[config.mk]
export PLATFORM = asap7
export DESIGN_NAME = spi_adc_sequencer
export DESIGN_NICKNAME = d
export VERILOG_FILES = /design/src/rtl/spi_adc_sequencer.sv
export SDC_FILE = /design/constraint.sdc
export NUM_CORES = 1
export LEC_CHECK = 0
export ABC_CLOCK_PERIOD_IN_PS = 290
export BUFFER_PORTS_ARGS = -buffer_cell BUFx2_ASAP7_75t_R
export CORE_MARGIN = 1
export CORE_UTILIZATION = 35
export CORNER = TC
export DETAILED_ROUTE_END_ITERATION = 7
export GPL_ROUTABILITY_DRIVEN = 0
export GPL_TIMING_DRIVEN = 0
export PLACE_DENSITY = 0.56
export SYNTH_ARGS = -nofsm -noshare
export SYNTH_HDL_FRONTEND = slang
export SYNTH_SLANG_ARGS = --single-unit
export TNS_END_PERCENT = 1
[constraint.sdc]
# times in ps, capacitances in fF
create_clock -name clk -period 290 [get_ports clk]
set_clock_uncertainty 5 [all_clocks]
set_input_delay 58 -clock clk [delete_from_list [all_inputs] [get_ports clk]]
set_output_delay 58 -clock clk [all_outputs]
set_load 10 [all_outputs]
[src/rtl/spi_adc_sequencer.sv]
// Purpose : sequences amplifier-gain writes and periodic ADC conversions on the
//           preamp/ADC SPI segment and presents captured samples downstream.
// Latency : sample_valid rises one cycle after the cycle spi_init_done is high;
//           Init rises two cycles after a tick or gain request is taken.
// Backpr. : one-deep valid/ready output register; a capture that meets an
//           unconsumed sample is dropped and flags overrun (sticky).
// Ports   : clk/rst (async active-low); enable, gain_update control;
//           spi_init/spi_amp_adc/spi_init_done/spi_data to the SPI segment;
//           sample_data/sample_valid/sample_ready downstream;
//           busy, overrun, timeout_err status.
module spi_adc_sequencer #(
  parameter int SAMPLE_DIV   = 1000,
  parameter int DONE_TIMEOUT = 255,
  parameter int CNT_W        = 16
) (
  input  logic       clk,
  input  logic       rst,
  input  logic       enable,
  input  logic       gain_update,
  output logic       spi_init,
  output logic       spi_amp_adc,
  input  logic       spi_init_done,
  input  logic [7:0] spi_data,
  output logic [7:0] sample_data,
  output logic       sample_valid,
  input  logic       sample_ready,
  output logic       busy,
  output logic       overrun,
  output logic       timeout_err
);

  typedef enum logic [2:0] {
    IDLE, AMP_SETUP, AMP_RUN, WAIT_TICK, ADC_SETUP, ADC_RUN
  } state_t;

  localparam logic [CNT_W-1:0] SAMP_LAST = CNT_W'(SAMPLE_DIV - 1);
  localparam logic [CNT_W-1:0] TMO_LAST  = CNT_W'(DONE_TIMEOUT - 1);

  state_t           state;
  logic [CNT_W-1:0] samp_cnt;
  logic [CNT_W-1:0] tmo_cnt;
  logic             gain_pending;
  logic             tick_pending;

  logic in_run, tick_now, run_tmo, run_end, capture;
  logic to_idle, take_gain, take_tick, drop_tick, drop_sample, start;

  assign in_run      = (state == AMP_RUN) || (state == ADC_RUN);
  assign tick_now    = (state != IDLE) && (samp_cnt == SAMP_LAST);
  // A done on the final allowed cycle still counts as a completion.
  assign run_tmo     = in_run && !spi_init_done && (tmo_cnt == TMO_LAST);
  assign run_end     = in_run && (spi_init_done || (tmo_cnt == TMO_LAST));
  assign capture     = (state == ADC_RUN) && spi_init_done;
  assign start       = (state == IDLE) && enable;
  assign to_idle     = (state == WAIT_TICK) && !enable;
  assign take_gain   = (state == WAIT_TICK) && enable && gain_pending;
  assign take_tick   = (state == WAIT_TICK) && enable && !gain_pending && tick_pending;
  // A tick landing on a still-pending tick is lost, unless that pending one
  // is being consumed this very cycle.
  assign drop_tick   = tick_now && tick_pending && !take_tick && !to_idle;
  assign drop_sample = capture && sample_valid && !sample_ready;

  always_ff @(posedge clk or negedge rst) begin
    if (!rst) begin
      state        <= IDLE;
      spi_init     <= 1'b0;
      spi_amp_adc  <= 1'b0;
      sample_data  <= 8'h00;
      sample_valid <= 1'b0;
      busy         <= 1'b0;
      overrun      <= 1'b0;
      timeout_err  <= 1'b0;
      samp_cnt     <= '0;
      tmo_cnt      <= '0;
      gain_pending <= 1'b0;
      tick_pending <= 1'b0;
    end else begin
      // Sample-rate counter free-runs whenever the sequencer is active.
      if (state == IDLE || samp_cnt == SAMP_LAST) begin
        samp_cnt <= '0;
      end else begin
        samp_cnt <= samp_cnt + CNT_W'(1);
      end

      // Timeout counter only lives inside a transaction.
      if (in_run) begin
        tmo_cnt <= tmo_cnt + CNT_W'(1);
      end else begin
        tmo_cnt <= '0;
      end

      // Pending requests; a new request in the consume cycle wins.
      if (state == IDLE || to_idle) begin
        gain_pending <= 1'b0;
        tick_pending <= 1'b0;
      end else begin
        if (gain_update) begin
          gain_pending <= 1'b1;
        end else if (take_gain) begin
          gain_pending <= 1'b0;
        end
        if (tick_now) begin
          tick_pending <= 1'b1;
        end else if (take_tick) begin
          tick_pending <= 1'b0;
        end
      end

      // Output register: replace when empty or draining this cycle.
      if (capture) begin
        if (!sample_valid || sample_ready) begin
          sample_data  <= spi_data;
          sample_valid <= 1'b1;
        end
      end else if (sample_valid && sample_ready) begin
        sample_valid <= 1'b0;
      end

      // Sticky status, cleared only when a new run starts.
      if (start) begin
        overrun <= 1'b0;
      end else if (drop_tick || drop_sample) begin
        overrun <= 1'b1;
      end
      if (start) begin
        timeout_err <= 1'b0;
      end else if (run_tmo) begin
        timeout_err <= 1'b1;
      end

      case (state)
        IDLE: begin
          spi_init <= 1'b0;
          busy     <= 1'b0;
          if (enable) begin
            state       <= AMP_SETUP;
            spi_amp_adc <= 1'b0;
            busy        <= 1'b1;
          end
        end
        // Setup cycles hold AMP_ADC steady for a cycle before Init rises.
        AMP_SETUP: begin
          state    <= AMP_RUN;
          spi_init <= 1'b1;
        end
        ADC_SETUP: begin
          state    <= ADC_RUN;
          spi_init <= 1'b1;
        end
        AMP_RUN, ADC_RUN: begin
          if (run_end) begin
            state    <= WAIT_TICK;
            spi_init <= 1'b0;
            busy     <= 1'b0;
          end
        end
        WAIT_TICK: begin
          if (!enable) begin
            state <= IDLE;
          end else if (gain_pending) begin
            state       <= AMP_SETUP;
            spi_amp_adc <= 1'b0;
            busy        <= 1'b1;
          end else if (tick_pending) begin
            state       <= ADC_SETUP;
            spi_amp_adc <= 1'b1;
            busy        <= 1'b1;
          end
        end
        default: begin
          state    <= IDLE;
          spi_init <= 1'b0;
          busy     <= 1'b0;
        end
      endcase
    end
  end

endmodule

[asap7_excerpts/config.mk]
# Excerpt of asap7/config.mk
# A value set with ?= is a default, which the design's own settings replace.
export DONT_USE_CELLS          = *x1p*_ASAP7* *xp*_ASAP7*
export DONT_USE_CELLS          += SDF* ICG*
export IO_PLACER_H             ?= M4
export IO_PLACER_V             ?= M5
export PLACE_DENSITY ?= 0.60
export MIN_ROUTING_LAYER       ?= M2
export MIN_CLK_ROUTING_LAYER   ?= M4
export MAX_ROUTING_LAYER       ?= M7
[asap7_excerpts/tech.lef]
# Excerpt of asap7/lef/asap7_tech_1x_201209.lef
LAYER M1
  TYPE ROUTING ;
  DIRECTION VERTICAL ;
  PITCH 0.036 ;
  WIDTH 0.018 ;
END M1
LAYER M2
  TYPE ROUTING ;
  DIRECTION HORIZONTAL ;
  WIDTH 0.018 ;
  PITCH 0.045 0.036 ;
END M2
LAYER M3
  TYPE ROUTING ;
  DIRECTION VERTICAL ;
  PITCH 0.036 ;
  WIDTH 0.018 ;
END M3
LAYER M4
  TYPE ROUTING ;
  DIRECTION HORIZONTAL ;
  PITCH 0.048 ;
  WIDTH 0.024 ;
END M4
LAYER M5
  TYPE ROUTING ;
  DIRECTION VERTICAL ;
  PITCH 0.048 ;
  WIDTH 0.024 ;
END M5
LAYER M6
  TYPE ROUTING ;
  DIRECTION HORIZONTAL ;
  PITCH 0.064 ;
  WIDTH 0.032 ;
END M6
LAYER M7
  TYPE ROUTING ;
  DIRECTION VERTICAL ;
  PITCH 0.064 ;
  WIDTH 0.032 ;
  TYPE ROUTING ;
  DIRECTION VERTICAL ;
END M7
# Excerpt of asap7/lef/asap7sc7p5t_28_R_1x_220121a.lef
SITE asap7sc7p5t
  CLASS CORE ;
  SIZE 0.054 BY 0.270 ;
END asap7sc7p5t
[asap7_excerpts/setRC.tcl]
# Excerpt of asap7/setRC.tcl
# kohm/um and fF/um, for estimates until the routed wires are extracted.
set_layer_rc -layer M2 -resistance 4.62311E-02 -capacitance 1.84542E-01
set_layer_rc -layer M3 -resistance 3.63251E-02 -capacitance 1.53955E-01
set_layer_rc -layer M4 -resistance 2.03083E-02 -capacitance 1.89434E-01
set_layer_rc -layer M5 -resistance 1.93005E-02 -capacitance 1.71593E-01
set_layer_rc -layer M6 -resistance 1.18619E-02 -capacitance 1.76146E-01
set_layer_rc -layer M7 -resistance 1.25311E-02 -capacitance 1.47030E-01
set_wire_rc -signal -resistance 3.23151E-02 -capacitance 1.73323E-01
set_wire_rc -clock -resistance 5.13971E-02 -capacitance 1.44549E-01
[asap7_excerpts/cells.lib]
/* An excerpt, not the whole library; the values are those that the flow read. Cells: for some kinds
   of gate, the type with the most total area after synthesis of the first run. Some cells of the
   worst setup path after layout of the first run are included. Some of that path's arcs have their
   delay table, with only the index points near the path's slews and loads. Further tables are
   examples, with their first few index points only. Units and nominal conditions, the same in each
   file, are given once. Other cells, attributes and tables are omitted. */
/* asap7/lib/NLDM/asap7sc7p5t_INVBUF_RVT_TT_nldm_220122.lib.gz */
library (asap7sc7p5t_INVBUF_RVT_TT_nldm_211120) {
  delay_model : table_lookup;
  capacitive_load_unit (1,ff);
  leakage_power_unit : "1pW";
  time_unit : "1ps";
  voltage_unit : "1V";
  input_threshold_pct_fall : 50;
  input_threshold_pct_rise : 50;
  nom_temperature : 25;
  nom_voltage : 0.7;
  output_threshold_pct_fall : 50;
  output_threshold_pct_rise : 50;
  slew_lower_threshold_pct_fall : 10;
  slew_lower_threshold_pct_rise : 10;
  slew_upper_threshold_pct_fall : 90;
  slew_upper_threshold_pct_rise : 90;
  operating_conditions (PVT_0P7V_25C) {
    process : 1;
    temperature : 25;
    voltage : 0.7;
  }
  lu_table_template (delay_template_7x7_x1) {
    variable_1 : input_net_transition;
    variable_2 : total_output_net_capacitance;
  }
  cell (BUFx3_ASAP7_75t_R) {
    area : 0.08748;
    pin (Y) {
      direction : output;
      function : "A";
      timing () {
        related_pin : "A";
        timing_sense : positive_unate;
        timing_type : combinational;
        cell_fall (delay_template_7x7_x1) {
          index_1 ("20, 40");
          index_2 ("1.44, 2.88");
          values ( \
            "22.0225, 24.2364", \
            "28.2286, 30.5576" \
          );
        }
      }
    }
    pin (A) {
      direction : input;
      capacitance : 0.62959;
    }
  }
  cell (BUFx6f_ASAP7_75t_R) {
    area : 0.1458;
    pin (Y) {
      direction : output;
      function : "A";
      timing () {
        related_pin : "A";
        timing_sense : positive_unate;
        timing_type : combinational;
        cell_fall (delay_template_7x7_x1) {
          index_1 ("20, 40");
          index_2 ("2.88, 5.76");
          values ( \
            "21.2604, 23.4789", \
            "27.2737, 29.6023" \
          );
        }
      }
    }
    pin (A) {
      direction : input;
      capacitance : 1.20287;
    }
  }
}
/* asap7/lib/NLDM/asap7sc7p5t_SEQ_RVT_TT_nldm_220123.lib */
library (asap7sc7p5t_SEQ_RVT_TT_nldm_220123) {
  lu_table_template (delay_template_7x7) {
    variable_1 : input_net_transition;
    variable_2 : total_output_net_capacitance;
  }
  power_lut_template (passive_power_template_7x1) {
    variable_1 : input_transition_time;
  }
  cell (DFFASRHQNx1_ASAP7_75t_R) {
    area : 0.37908;
    leakage_power () {
      value : 288.555;
    }
    pin (QN) {
      direction : output;
      function : "IQN";
      timing () {
        related_pin : "CLK";
        timing_sense : non_unate;
        timing_type : rising_edge;
        cell_fall (delay_template_7x7) {
          index_1 ("40, 80");
          index_2 ("0.72, 1.44");
          values ( \
            "63.0432, 68.8819", \
            "71.2421, 77.1001" \
          );
        }
      }
    }
    pin (CLK) {
      direction : input;
      capacitance : 0.462899;
      internal_power () {
        when : "(!D * !RESETN * !SETN * !QN)";
        rise_power (passive_power_template_7x1) {
          index_1 ("5, 10, 20");
          values ( \
            "0.267014, 0.264108, 0.259228" \
          );
        }
      }
    }
    pin (D) {
      direction : input;
      capacitance : 0.561679;
    }
    pin (RESETN) {
      direction : input;
      capacitance : 0.73979;
    }
    pin (SETN) {
      direction : input;
      capacitance : 1.07945;
    }
    ff (IQN,IQNN) {
      clear : "!SETN";
      clocked_on : "CLK";
      next_state : "!D";
      preset : "!RESETN";
    }
  }
}
/* asap7/lib/NLDM/asap7sc7p5t_SIMPLE_RVT_TT_nldm_211120.lib.gz */
library (asap7sc7p5t_SIMPLE_RVT_TT_nldm_211120) {
  lu_table_template (delay_template_7x7_x1) {
    variable_1 : input_net_transition;
    variable_2 : total_output_net_capacitance;
  }
  cell (AND3x1_ASAP7_75t_R) {
    area : 0.08748;
    leakage_power () {
      value : 100.76;
    }
    pin (Y) {
      direction : output;
      function : "(A * B * C)";
      timing () {
        related_pin : "C";
        timing_sense : positive_unate;
        timing_type : combinational;
        cell_rise (delay_template_7x7_x1) {
          index_1 ("10, 20");
          index_2 ("0.72, 1.44");
          values ( \
            "24.2844, 28.0267", \
            "26.0358, 29.7683" \
          );
        }
      }
    }
    pin (A) {
      direction : input;
      capacitance : 0.589755;
    }
    pin (B) {
      direction : input;
      capacitance : 0.553015;
    }
    pin (C) {
      direction : input;
      capacitance : 0.55229;
    }
  }
  cell (NAND2x1_ASAP7_75t_R) {
    area : 0.08748;
    leakage_power () {
      value : 91.2355;
    }
    pin (Y) {
      direction : output;
      function : "(!A) + (!B)";
      timing () {
        related_pin : "B";
        timing_sense : negative_unate;
        timing_type : combinational;
        cell_rise (delay_template_7x7_x1) {
          index_1 ("10, 20, 40");
          index_2 ("0.72, 1.44");
          values ( \
            "10.162, 13.1686", \
            "13.3084, 16.7799", \
            "17.7759, 22.5123" \
          );
        }
      }
    }
    pin (A) {
      direction : input;
      capacitance : 0.990183;
    }
    pin (B) {
      direction : input;
      capacitance : 0.990331;
    }
  }
  cell (OR2x2_ASAP7_75t_R) {
    area : 0.08748;
    pin (Y) {
      direction : output;
      function : "(A) + (B)";
      timing () {
        related_pin : "B";
        timing_sense : positive_unate;
        timing_type : combinational;
        cell_fall (delay_template_7x7_x1) {
          index_1 ("5, 10, 20");
          index_2 ("1.44, 2.88");
          values ( \
            "22.7402, 26.1801", \
            "24.0987, 27.5225", \
            "27.3217, 30.7461" \
          );
        }
      }
    }
    pin (A) {
      direction : input;
      capacitance : 0.506717;
    }
    pin (B) {
      direction : input;
      capacitance : 0.520764;
    }
  }
}
The excerpt's cells in the synthesized netlist of the first run:

Cells by type
* DFFASRHQNx1: count 51, area of all instances 19.333 um^2
* AND3x1: count 28, area of all instances 2.449 um^2
* NAND2x1: count 27, area of all instances 2.362 um^2
* OR2x2: count 10, area of all instances 0.875 um^2
* BUFx3: count 3, area of all instances 0.262 um^2
* types not in the excerpt (23): count 135, area of all instances 12.495 um^2
* all cells: count 254, area of all instances 37.777 um^2

Cell delays on the worst setup path of the routed design of the first run:

With extracted wires. A load is pins plus wire; the timer also models wire resistance, so a delay can differ from the table's value at that load.

* path type: reg2reg
* launch clock arrival: 57.6 ps

Arcs
* DFFASRHQNx1: timing arc CLK->QN, edge in and out rise->fall, wire delay to the input 0.0 ps, input transition 45.2 ps, fanout 2, load 1.37 fF, arc delay 69.3 ps
* OR5x1: timing arc E->Y, edge in and out fall->fall, wire delay to the input 0.1 ps, input transition 27.0 ps, fanout 1, load 1.31 fF, arc delay 53.2 ps
* BUFx6f: timing arc A->Y, edge in and out fall->fall, wire delay to the input 0.1 ps, input transition 20.6 ps, fanout 4, load 3.49 fF, arc delay 21.8 ps
* OR5x1: timing arc E->Y, edge in and out fall->fall, wire delay to the input 0.4 ps, input transition 9.0 ps, fanout 3, load 2.05 fF, arc delay 53.8 ps
* BUFx3: timing arc A->Y, edge in and out fall->fall, wire delay to the input 0.2 ps, input transition 27.0 ps, fanout 2, load 1.29 fF, arc delay 23.9 ps
* OR2x2: timing arc B->Y, edge in and out fall->fall, wire delay to the input 0.1 ps, input transition 8.1 ps, fanout 2, load 1.76 fF, arc delay 24.3 ps
* NAND2x1: timing arc B->Y, edge in and out fall->rise, wire delay to the input 0.1 ps, input transition 12.9 ps, fanout 1, load 0.78 fF, arc delay 11.3 ps
* AND3x1: timing arc C->Y, edge in and out rise->rise, wire delay to the input 0.1 ps, input transition 19.6 ps, fanout 1, load 0.63 fF, arc delay 25.5 ps

* data arrival time: 341.9 ps
* data required time: 325.9 ps
* slack: -16.1 ps

==> results of run 1 <==
[worst paths after layout]
| path | start | to | slack [ps] |
|---|---|---|---|
| min in group asynchronous | rst | tmo_cnt[5]$_DFF_PN0_ | 33 |
| setup reg to reg | samp_cnt[0]$_DFF_PN0_ | samp_cnt[14]$_DFF_PN0_ | -16 |
| max in group asynchronous | rst | sample_data[0]$_DFFE_PN0P_ | 198 |
| hold / removal | spi_data[1] | sample_data[1]$_DFFE_PN0P_ | 8 |
| setup / recovery | samp_cnt[0]$_DFF_PN0_ | samp_cnt[14]$_DFF_PN0_ | -16 |
| hold reg to reg | timeout_err$_DFFE_PN0P_ | timeout_err$_DFFE_PN0P_ | 50 |
[what timing repair did]
action / 4_1_cts / 5_1_grt
hold buffers: 1 / 0
pin swaps: 13 / 14
setup buffers: 18 / 4
resized for setup: 9 / 8
endpoints found under the setup margin: 28 / 22
endpoints found under the hold margin: 1 / 0
[state kept, by name, indices dropped and copies added (netlist names)]
name / count
state: 3
busy: 1
spi_init: 1
overrun: 1
tick_pending: 1
timeout_err: 1
sample_data: 8
samp_cnt: 16
tmo_cnt: 16
spi_amp_adc: 1
sample_valid: 1
gain_pending: 1
[Yosys cell counts]
cell                     instances  area (sq um)
BUFx2_ASAP7_75t_R                6         0.437
NOR2x1_ASAP7_75t_R               5         0.437
OA211x2_ASAP7_75t_R              5         0.583
AOI21x1_ASAP7_75t_R              3         0.350
AO21x1_ASAP7_75t_R               7         0.612
OR3x1_ASAP7_75t_R                9         0.787
BUFx3_ASAP7_75t_R                3         0.262
OR2x2_ASAP7_75t_R               10         0.875
TIEHIx1_ASAP7_75t_R              1        0.0437
AO221x1_ASAP7_75t_R              2         0.292
DFFASRHQNx1_ASAP7_75t_R         51          19.3
OA21x2_ASAP7_75t_R              12          1.22
OA22x2_ASAP7_75t_R               1         0.146
AND3x2_ASAP7_75t_R               1         0.102
XNOR2x2_ASAP7_75t_R              1         0.160
XOR2x2_ASAP7_75t_R               7          1.12
AO32x1_ASAP7_75t_R               2         0.233
AND2x2_ASAP7_75t_R              16          1.40
AOI22x1_ASAP7_75t_R              1         0.146
OR4x1_ASAP7_75t_R                9         0.919
AO22x1_ASAP7_75t_R               2         0.262
OR5x1_ASAP7_75t_R                5         0.583
INVx1_ASAP7_75t_R               27          1.18
NAND2x1_ASAP7_75t_R             27          2.36
AND3x1_ASAP7_75t_R              28          2.45
AND4x1_ASAP7_75t_R               3         0.306
AND5x1_ASAP7_75t_R               1         0.117
OAI21x1_ASAP7_75t_R              9          1.05
[cell type report]
class | count | area share, %
clock buffers | 8 | 1.51
repair buffers | 50 | 8.49
inverters | 27 | 2.52
flip-flops and latches | 51 | 40.8
tie cells | 51 | 4.71
multi-input cells | 166 | 35.0
plain buffers | 8 | 2.25
well taps | 76 | 4.68
[cells in the final DEF (no fill, tap or decap), types with 2 or more instances in the layout]
cell	n
BUFx2_ASAP7_75t_R	38
BUFx6f_ASAP7_75t_R	5
AND4x1_ASAP7_75t_R	3
NOR2x1_ASAP7_75t_R	4
AO32x1_ASAP7_75t_R	2
INVx1_ASAP7_75t_R	26
AO22x1_ASAP7_75t_R	2
NAND2x1_ASAP7_75t_R	27
XOR2x2_ASAP7_75t_R	7
OA211x2_ASAP7_75t_R	5
AND3x1_ASAP7_75t_R	28
BUFx3_ASAP7_75t_R	21
AND2x2_ASAP7_75t_R	16
DFFASRHQNx1_ASAP7_75t_R	51
OR2x2_ASAP7_75t_R	10
AO221x1_ASAP7_75t_R	2
OR3x1_ASAP7_75t_R	8
OAI21x1_ASAP7_75t_R	9
AO21x1_ASAP7_75t_R	7
AOI21x1_ASAP7_75t_R	3
OA21x2_ASAP7_75t_R	12
TIEHIx1_ASAP7_75t_R	51
OR4x1_ASAP7_75t_R	8
OR5x1_ASAP7_75t_R	5
[critical path, stage by stage, from the launching register on]
cell and delay, ps:
DFFASRHQNx1_ASAP7_75t_R 69, OR5x1_ASAP7_75t_R 53, BUFx6f_ASAP7_75t_R 22, OR5x1_ASAP7_75t_R 54, BUFx3_ASAP7_75t_R 24, OR2x2_ASAP7_75t_R 24, NAND2x1_ASAP7_75t_R 11, AND3x1_ASAP7_75t_R 25
[power by group]
group / total [mW] / internal [mW] / switching, mW / leakage, nW
logic: 0.389 / 0.169 / 0.220 / 26.8
registers: 0.225 / 0.201 / 0.0237 / 7.84
clock network: 0.101 / 0.0388 / 0.0627 / 0.784
total: 0.716 / 0.409 / 0.306 / 35.4
[cell families after synthesis]
kind of cell | share of synthesized area, %
DFF | 51.2
xor gates and xnor gates | 3.40
AOI/OAI and AO/OA | 13.0
other | 0.116
buffers and inverters | 4.98
and+or+nand+nor | 27.4
[routing by layer]
metal / vias up / global-route usage, % / share of wire, %
M1: 1026 / - / -
M6: 0 / 0 / 0
M4: 18 / 1.97 / 7.4
M7: - / 0 / 0
M5: 0 / 1.80 / 2.7
M2: 1461 / 13.2 / 42
M3: 95 / 10.6 / 48
==> flow_summary.json, run 1 <==
{
  "outcome": "complete, but fails checks",
  "failed_checks": "negative setup slack",
  "path_class": "flop to flop",
  "initial_utilization_pct": 35.7,
  "final-instance-count-excl-fill": 437,
  "placement.setup.worst_slack_ps": -32.7,
  "grt_overflow": 0,
  "fin_setup_tns_ps": -72.4,
  "postPlaceCellArea_sq_um": 44.1,
  "cts.sink_count": 51,
  "gr-usage-all-layers_pct": 5.59,
  "whs_path_depth": 2,
  "grt_pass1_wl_um": 1130,
  "drt-vias-per-instance": 5.95,
  "numCtsBuffers": 5,
  "pwr_density_cell_nw_per_um2": 15100,
  "numPlacedInstances": 407,
  "kind_of_launch_point_of_the_worst_setup_path": "flop",
  "rsz_0062_raised_after_global_routing": "true",
  "finalMaxSlewViolations": 0,
  "final.setup.worst_slack_ps": -16.1,
  "wl_m3_um": 319,
  "fin_total_pwr_uw": 716,
  "drv.max_cap_violation_count": 0,
  "first_pass_detailed_route_iteration_total": 3,
  "layout.core_utilization_pct": 44.8,
  "synthesized_area_per_cell_sq_um": 0.149,
  "final_net_count": 374,
  "layout-drive-gt1-share_pct": 34.1,
  "cp.required_ps": 326,
  "clk_pin_slew_ps": 45,
  "buffer_ports.inserted": 27,
  "rows": 38,
  "die-area_sq_um": 153,
  "clock_tree_from_tritoncts": "done",
  "max_frequency_ghz": 3.27,
  "hold_slack_ps": 7.99,
  "postSynthRegisterBits": 51,
  "clk_path_buf_depth": 2,
  "ff_latch_area_sq_um": 19.3,
  "clockRootBuffer": "BUFx2_ASAP7_75t_R",
  "routed_wire_length_per_instance_um": 1.52,
  "finalCritPeriodShare_pct": 106,
  "worst_skew_pair.late_latency_ps": 58,
  "initialDrtViolationCount": 88,
  "antenna_violating_nets_post_route": 0,
  "drt_wl_total_um": 665,
  "dp_hpwl_um": 457,
  "worst_setup_path_end_kind": "flop",
  "vert_die_dim_um": 12.4,
  "layout.filler_cells": 580,
  "drc": 0,
  "synth_seq_area_share_pct": 51.2,
  "ioPinCount": 28,
  "period_minus_slack_ps": 306,
  "fp.coreArea_sq_um": 106,
  "first_global_vias": 2485,
  "hold_path_class": "input port to flop",
  "setup-violations-final": 8,
  "syn-instance-count": 254,
  "area_of_combinational_cells_with_multiple_inputs_sq_um": 16.6,
  "leakagePower_nw": 35.4,
  "routedLengthm2_um": 277,
  "dieWidth_um": 12.4,
  "synth.yosys.warnings": 1,
  "vias": 2600,
  "worst_pin_slew_ps": 230,
  "final_area_sq_um": 47.4,
  "post_synth_instance_area_sq_um": 37.8,
  "clock_tree.htree_level_count": 2,
  "hold_viol_final": 0,
  "post_synth_num_cell_types": 28,
  "area_delta_synth_final_pct": 25.4,
  "arrival_ps": 342,
  "diodes": 0,
  "routed-wl-m4_um": 49,
  "critical_path.max_fanout": 4,
  "grt_max_degree": 52,
  "vdd_ir_drop_max_v": 0.00569,
  "relSlewSlack_pct": 28.1,
  "r2r_cells": 7
}
No activity file was read; power rests on OpenSTA's default activity.
==> run 2, diff against run 1 <==
--- a/config.mk
+++ b/config.mk
@@ -13,7 +13,9 @@
 export DETAILED_ROUTE_END_ITERATION = 7
 export GPL_ROUTABILITY_DRIVEN = 0
 export GPL_TIMING_DRIVEN = 0
+export MAX_ROUTING_LAYER = M5
 export PLACE_DENSITY = 0.56
+export SETUP_SLACK_MARGIN = 15.0
 export SYNTH_ARGS = -nofsm -noshare
 export SYNTH_HDL_FRONTEND = slang
 export SYNTH_SLANG_ARGS = --single-unit
==> constraint.sdc (replaced) <==
# times in ps, capacitances in fF
create_clock -name clk -period 290 [get_ports clk]
set_clock_uncertainty 5 [all_clocks]
set_input_delay 58 -clock clk [delete_from_list [all_inputs] [get_ports clk]]
set_output_delay 58 -clock clk [all_outputs]
set_load 5 [all_outputs]
==> run 2 against run 1 <==
Compared with the run above: the flow still finishes with violations (negative setup slack); clock-buffer cell count unchanged; via count decreased by 0.27%; worst setup slack improved by 0.36 ps; utilization increased by 0.11 points; combinational power decreased by 8.0%; worst hold slack improved by 0.60 ps; cell count unchanged; critical path type unchanged.
==> flow_summary.json, run 2 (synthesis gave the netlist of run 1 again) <==
{
  "outcome": "complete, but fails checks",
  "failed_checks": "negative setup slack",
  "vert_die_dim_um": 12.4,
  "r2r_cells": 7,
  "drc": 0,
  "hold_viol_final": 0,
  "worst_pin_slew_ps": 228,
  "whs_path_depth": 2,
  "worst_skew_pair.late_latency_ps": 57,
  "internal-power_uw": 414,
  "rsz_0062_raised_after_global_routing": "true",
  "arrival_ps": 343,
  "r2r-end": "tmo_cnt[12]$_DFF_PN0_",
  "grt_overflow": 0,
  "die-area_sq_um": 153,
  "max_frequency_ghz": 3.27,
  "buffer_ports.inserted": 27,
  "ioPinCount": 28,
  "setup-violations-final": 9,
  "worst_setup_path_end_kind": "flop",
  "net-switching-power_uw": 272,
  "first_pass_detailed_route_iteration_total": 3,
  "biggestRegsByFlops": "samp_cnt (16), tmo_cnt (16), sample_data (8)",
  "drt-vias-per-instance": 5.93,
  "finalMaxSlewViolations": 0,
  "drt_wl_total_um": 667,
  "hold_path_class": "input port to flop",
  "area_of_combinational_cells_with_multiple_inputs_sq_um": 16.7,
  "ff2ff_setup_slack_ps": -16,
  "initialDrtViolationCount": 75,
  "relSlewSlack_pct": 28.7,
  "area_delta_synth_final_pct": 25.7,
  "leakagePower_nw": 35.4,
  "period_minus_slack_ps": 306,
  "clock_tree_from_tritoncts": "done",
  "netSwitchingFraction_pct": 39.6,
  "clock_power_share_pct": 14.8,
  "vias": 2593,
  "cp.required_ps": 327,
  "initial_utilization_pct": 35.7,
  "antenna_violating_nets_post_route": 0,
  "grt_pass1_wl_um": 1140,
  "clockRootBuffer": "BUFx2_ASAP7_75t_R",
  "min_to": "sample_data[4]$_DFFE_PN0P_",
  "final-instance-count-excl-fill": 437,
  "commonest_cells_after_routing_fill_and_taps_aside": "DFFASRHQNx1_ASAP7_75t_R (51), TIEHIx1_ASAP7_75t_R (51), BUFx2_ASAP7_75t_R (37)",
  "rows": 38,
  "fp.coreArea_sq_um": 106,
  "critical_path.max_fanout": 4,
  "power.share.sequential_pct": 32.9,
  "routed_wire_length_per_instance_um": 1.53,
  "placement.setup.worst_slack_ps": -32.8,
  "clk_pin_slew_ps": 44,
  "first_global_vias": 2500,
  "cts.sink_count": 51,
  "dieWidth_um": 12.4,
  "combinationalPowerShare_pct": 52.3,
  "final.setup.worst_slack_ps": -15.7,
  "drv.max_cap_violation_count": 0,
  "numCtsBuffers": 5,
  "kind_of_launch_point_of_the_worst_setup_path": "flop",
  "final_net_count": 374,
  "pwr_density_cell_nw_per_um2": 14400,
  "vdd_ir_drop_max_v": 0.00491,
  "rr_startpoint": "tmo_cnt[0]$_DFF_PN0_",
  "layout.filler_cells": 574,
  "grt_max_degree": 52,
  "min_from": "spi_data[4]",
  "gr-usage-all-layers_pct": 7.34,
  "clock_tree.htree_level_count": 2,
  "ff_latch_area_sq_um": 19.3,
  "path_class": "flop to flop",
  "numPlacedInstances": 407,
  "finalCritPeriodShare_pct": 105,
  "dp_hpwl_um": 457,
  "layout-drive-gt1-share_pct": 34.9,
  "clk_path_buf_depth": 2,
  "diodes": 0
}
## run 2: cell count changes in the layout (fill, tap and decap cells not counted)
cell                 change
BUFx6f_ASAP7_75t_R       -1
BUFx2_ASAP7_75t_R        -1
BUFx3_ASAP7_75t_R        +2
NAND2x2_ASAP7_75t_R      +2
NAND2x1_ASAP7_75t_R      -2
INVx1_ASAP7_75t_R        -1
INVx4_ASAP7_75t_R        +1
## run 2: cell type report
| cell class | count | share of cell area [%] |
|---|---|---|
| sequential | 51 | 40.7 |
| multi-input combinational | 166 | 35.2 |
| timing repair buffer | 49 | 8.16 |
| tie | 51 | 4.70 |
| tap | 76 | 4.67 |
| inverter | 27 | 2.61 |
| buffer | 9 | 2.46 |
| clock buffer | 8 | 1.50 |
## run 2: worst max-delay path by stage
stage	startpoint	endpoint	slack, ps	depth (start not counted)
final	tmo_cnt[0]$_DFF_PN0_	tmo_cnt[12]$_DFF_PN0_	-16	7
after global routing	tmo_cnt[0]$_DFF_PN0_	tmo_cnt[14]$_DFF_PN0_	-23	6
after CTS	tmo_cnt[0]$_DFF_PN0_	tmo_cnt[14]$_DFF_PN0_	-19	6
after detailed placement	samp_cnt[1]$_DFF_PN0_	samp_cnt[15]$_DFF_PN0_	-33	6
after global placement	samp_cnt[1]$_DFF_PN0_	samp_cnt[15]$_DFF_PN0_	-32	6
after floorplan	samp_cnt[1]$_DFF_PN0_	samp_cnt[15]$_DFF_PN0_	-23	6
## run 2: metal layers
metal  vias to the layer above  wire length (um)  track usage, %
M1                        1026                 -               -
M2                        1453               289            13.5
M3                          96               318            10.8
M4                          18                40            1.55
M5                           0                19            1.80
M6                           0                 0               -
M7                           -                 0               -
## run 2: per-stage QoR
step	instance area (sq um)	hold WS [ps]	total power [mW]	TNS (ps)	util, %
final	47.5	8.59	0.685	-80.5	44.9
after global routing	47.5	3.51	0.715	-155	44.9
after floorplan	40.0	31.8	0.493	-49.2	-
after global placement	44.1	53.5	0.549	-276	41.7
after CTS	47.2	6.75	0.690	-88.3	44.6
after detailed placement	44.1	54.0	0.550	-281	41.7
## run 2: what timing repair did
action,in CTS,in global routing
hold buffers,1,0
endpoints found under the setup margin,31,26
resized for setup,18,3
pin swaps,19,12
hold endpoints to repair,1,0
setup buffers,18,3
## run 2: power groups by stage
stage	Clock (mW)	Sequential, mW	Combinational [mW]
4_1_cts	0.105	0.226	0.360
3_3_place_gp	0	0.236	0.312
2_1_floorplan	0	0.233	0.260
5_1_grt	0.110	0.228	0.377
6_report	0.101	0.226	0.358
3_5_place_dp	0	0.237	0.313
## run 2: worst max-delay path: stages (launching register included)
cell and delay (ps):
DFFASRHQNx1_ASAP7_75t_R 63, BUFx3_ASAP7_75t_R 22, BUFx3_ASAP7_75t_R 18, OR4x1_ASAP7_75t_R 43
OR5x1_ASAP7_75t_R 55, OR2x2_ASAP7_75t_R 31, XOR2x2_ASAP7_75t_R 35, AND2x2_ASAP7_75t_R 19
==> run 3, diff against run 2 <==
--- a/config.mk
+++ b/config.mk
@@ -5,16 +5,15 @@
 export SDC_FILE = /design/constraint.sdc
 export NUM_CORES = 1
 export LEC_CHECK = 0
-export ABC_CLOCK_PERIOD_IN_PS = 290
+export ABC_CLOCK_PERIOD_IN_PS = 300
 export BUFFER_PORTS_ARGS = -buffer_cell BUFx2_ASAP7_75t_R
 export CORE_MARGIN = 1
 export CORE_UTILIZATION = 35
 export CORNER = TC
 export DETAILED_ROUTE_END_ITERATION = 7
 export GPL_ROUTABILITY_DRIVEN = 0
-export GPL_TIMING_DRIVEN = 0
 export MAX_ROUTING_LAYER = M5
-export PLACE_DENSITY = 0.56
+export PLACE_DENSITY = 0.54
 export SETUP_SLACK_MARGIN = 15.0
 export SYNTH_ARGS = -nofsm -noshare
 export SYNTH_HDL_FRONTEND = slang
==> constraint.sdc (replaced) <==
# times in ps, capacitances in fF
create_clock -name clk -period 300 [get_ports clk]
set_clock_uncertainty 5 [all_clocks]
set_input_delay 60 -clock clk [delete_from_list [all_inputs] [get_ports clk]]
set_output_delay 60 -clock clk [all_outputs]
set_load 5 [all_outputs]
==> run 3 against run 2 <==
Compared with the run above: sequential power is 2% lower; the flow now finishes without violations; clock-buffer cell count is 1 lower; utilization is 0.41 points higher; non-clock buffer count grew 9; largest power group unchanged; critical path type unchanged; first-iteration DRC count is 40% lower.
==> flow_summary.json, run 3 (synthesis gave the netlist of run 1 again) <==
{
  "hold_viol_final": 0,
  "final-instance-count-excl-fill": 446,
  "diodes": 0,
  "gr-usage-all-layers_pct": 7.16,
  "finalMaxSlewViolations": 0,
  "grt_overflow": 0,
  "worst_skew_pair.late_latency_ps": 59,
  "clock_tree_from_tritoncts": "done",
  "r2r-end": "tmo_cnt[12]$_DFF_PN0_",
  "worst_pin_slew_ps": 93.9,
  "ioPinCount": 28,
  "clock_tree.htree_level_count": 2,
  "first_pass_detailed_route_iteration_total": 4,
  "final.setup.worst_slack_ps": 10.4,
  "clockRootBuffer": "BUFx2_ASAP7_75t_R",
  "ff2ff_setup_slack_ps": 10,
  "pwr_density_cell_nw_per_um2": 13600,
  "buffer_ports.inserted": 27,
  "kind_of_launch_point_of_the_worst_setup_path": "flop",
  "vias": 2619,
  "numPlacedInstances": 425,
  "leakagePower_nw": 36.5,
  "drt-vias-per-instance": 5.87,
  "ff_latch_area_sq_um": 19.3,
  "grt_max_degree": 52,
  "worst_setup_path_end_kind": "flop",
  "die-area_sq_um": 153,
  "vdd_ir_drop_max_v": 0.00513,
  "rsz_0062_raised_after_global_routing": "true",
  "placement.setup.worst_slack_ps": 8.47,
  "rr_startpoint": "tmo_cnt[3]$_DFF_PN0_",
  "hold_slack_ps": 6.22,
  "path_class": "flop to flop",
  "critical_path.max_fanout": 3,
  "clk_path_buf_depth": 2,
  "numCtsBuffers": 5,
  "drc": 0,
  "routed_wire_length_per_instance_um": 1.45,
  "initialDrtViolationCount": 45,
  "setup-violations-final": 0,
  "rows": 38,
  "vert_die_dim_um": 12.4,
  "r2r_cells": 6,
  "biggestRegsByFlops": "samp_cnt (16), tmo_cnt (16), sample_data (8)",
  "period_minus_slack_ps": 290,
  "dp_hpwl_um": 465,
  "finalCritPeriodShare_pct": 96.5,
  "initial_utilization_pct": 35.7,
  "final_net_count": 383,
  "dieWidth_um": 12.4,
  "grt_pass1_wl_um": 1120,
  "cts.sink_count": 51,
  "drt_wl_total_um": 647,
  "area_delta_synth_final_pct": 26.9,
  "clk_pin_slew_ps": 48,
  "relSlewSlack_pct": 70.7,
  "antenna_violating_nets_post_route": 0,
  "commonest_cells_after_routing_fill_and_taps_aside": "DFFASRHQNx1_ASAP7_75t_R (51), TIEHIx1_ASAP7_75t_R (51), BUFx3_ASAP7_75t_R (36)",
  "hold_path_class": "input port to asynchronous set/reset pin",
  "layout.filler_cells": 568,
  "cp.required_ps": 337,
  "layout-drive-gt1-share_pct": 34.9,
  "fp.coreArea_sq_um": 106,
  "first_global_vias": 2480,
  "drv.max_cap_violation_count": 0,
  "outcome": "finished, final reports clean",
  "arrival_ps": 327,
  "area_of_combinational_cells_with_multiple_inputs_sq_um": 16.5,
  "max_frequency_ghz": 3.45
}
## run 3: changes by cell type in the layout (fill, tap and decap cells not counted), sizes merged
| cell | change |
|---|---|
| INV | +1 |
| BUF | +8 |
## run 3: power by group
group	internal [mW]	switching, mW
sequential	0.194	0.0274
clock	0.0436	0.0629
combinational	0.159	0.166
total	0.397	0.257
## run 3: worst max path at each step
stage                          start                      to  slack [ps]
2_1_floorplan  samp_cnt[1]$_DFF_PN0_  samp_cnt[15]$_DFF_PN0_         -13
3_3_place_gp    tmo_cnt[2]$_DFF_PN0_   tmo_cnt[14]$_DFF_PN0_          10
3_5_place_dp    tmo_cnt[2]$_DFF_PN0_   tmo_cnt[14]$_DFF_PN0_           8
4_1_cts         tmo_cnt[3]$_DFF_PN0_   tmo_cnt[14]$_DFF_PN0_          13
5_1_grt         tmo_cnt[3]$_DFF_PN0_   tmo_cnt[12]$_DFF_PN0_           5
6_report        tmo_cnt[3]$_DFF_PN0_   tmo_cnt[12]$_DFF_PN0_          10
## run 3: final cells by class
| type | count | share of cell area [%] |
|---|---|---|
| Multi-Input combinational cell | 166 | 34.5 |
| Sequential cell | 51 | 40.3 |
| Timing Repair Buffer | 67 | 11.7 |
| Clock inverter | 1 | 0.152 |
| Tie cell | 51 | 4.65 |
| Inverter | 27 | 2.46 |
| Tap cell | 76 | 4.62 |
| Clock buffer | 7 | 1.55 |
## run 3: metal layers
layer	share of wire, %	vias up	GRT usage [%]	routed length (um)
M6	0	0	-	0
M3	50	99	10.8	321
M1	-	1044	-	-
M2	42	1462	13.1	272
M4	5.9	14	1.61	38
M7	0	-	-	0
M5	2.3	0	1.47	15
## run 3: timing repair
action,in CTS,in global routing
pin swaps,11,2
hold buffers,0,1
gates cloned,0,0
endpoints found under the setup margin,10,12
endpoints found under the hold margin,0,1
setup buffers,12,0
gates resized for setup,1,0
## run 3: stage by stage
stage | setup TNS, ps | instance area, sq um | util, % | power, mW
after CTS | 0 | 47.9 | 45.2 | 0.659
after global routing | 0 | 47.9 | 45.3 | 0.683
after detailed placement | 0 | 45.9 | 43.4 | 0.543
after floorplan | -21.1 | 40.0 | - | 0.477
after global placement | 0 | 45.9 | 43.4 | 0.542
final | 0 | 47.9 | 45.3 | 0.654
## run 3: critical path, cell delays in order, from the launching register on
cell and delay, ps:
DFFASRHQNx1_ASAP7_75t_R 76, BUFx3_ASAP7_75t_R 26, OR4x1_ASAP7_75t_R 36, OR5x1_ASAP7_75t_R 47
OR2x2_ASAP7_75t_R 30, XOR2x2_ASAP7_75t_R 34, AND2x2_ASAP7_75t_R 19
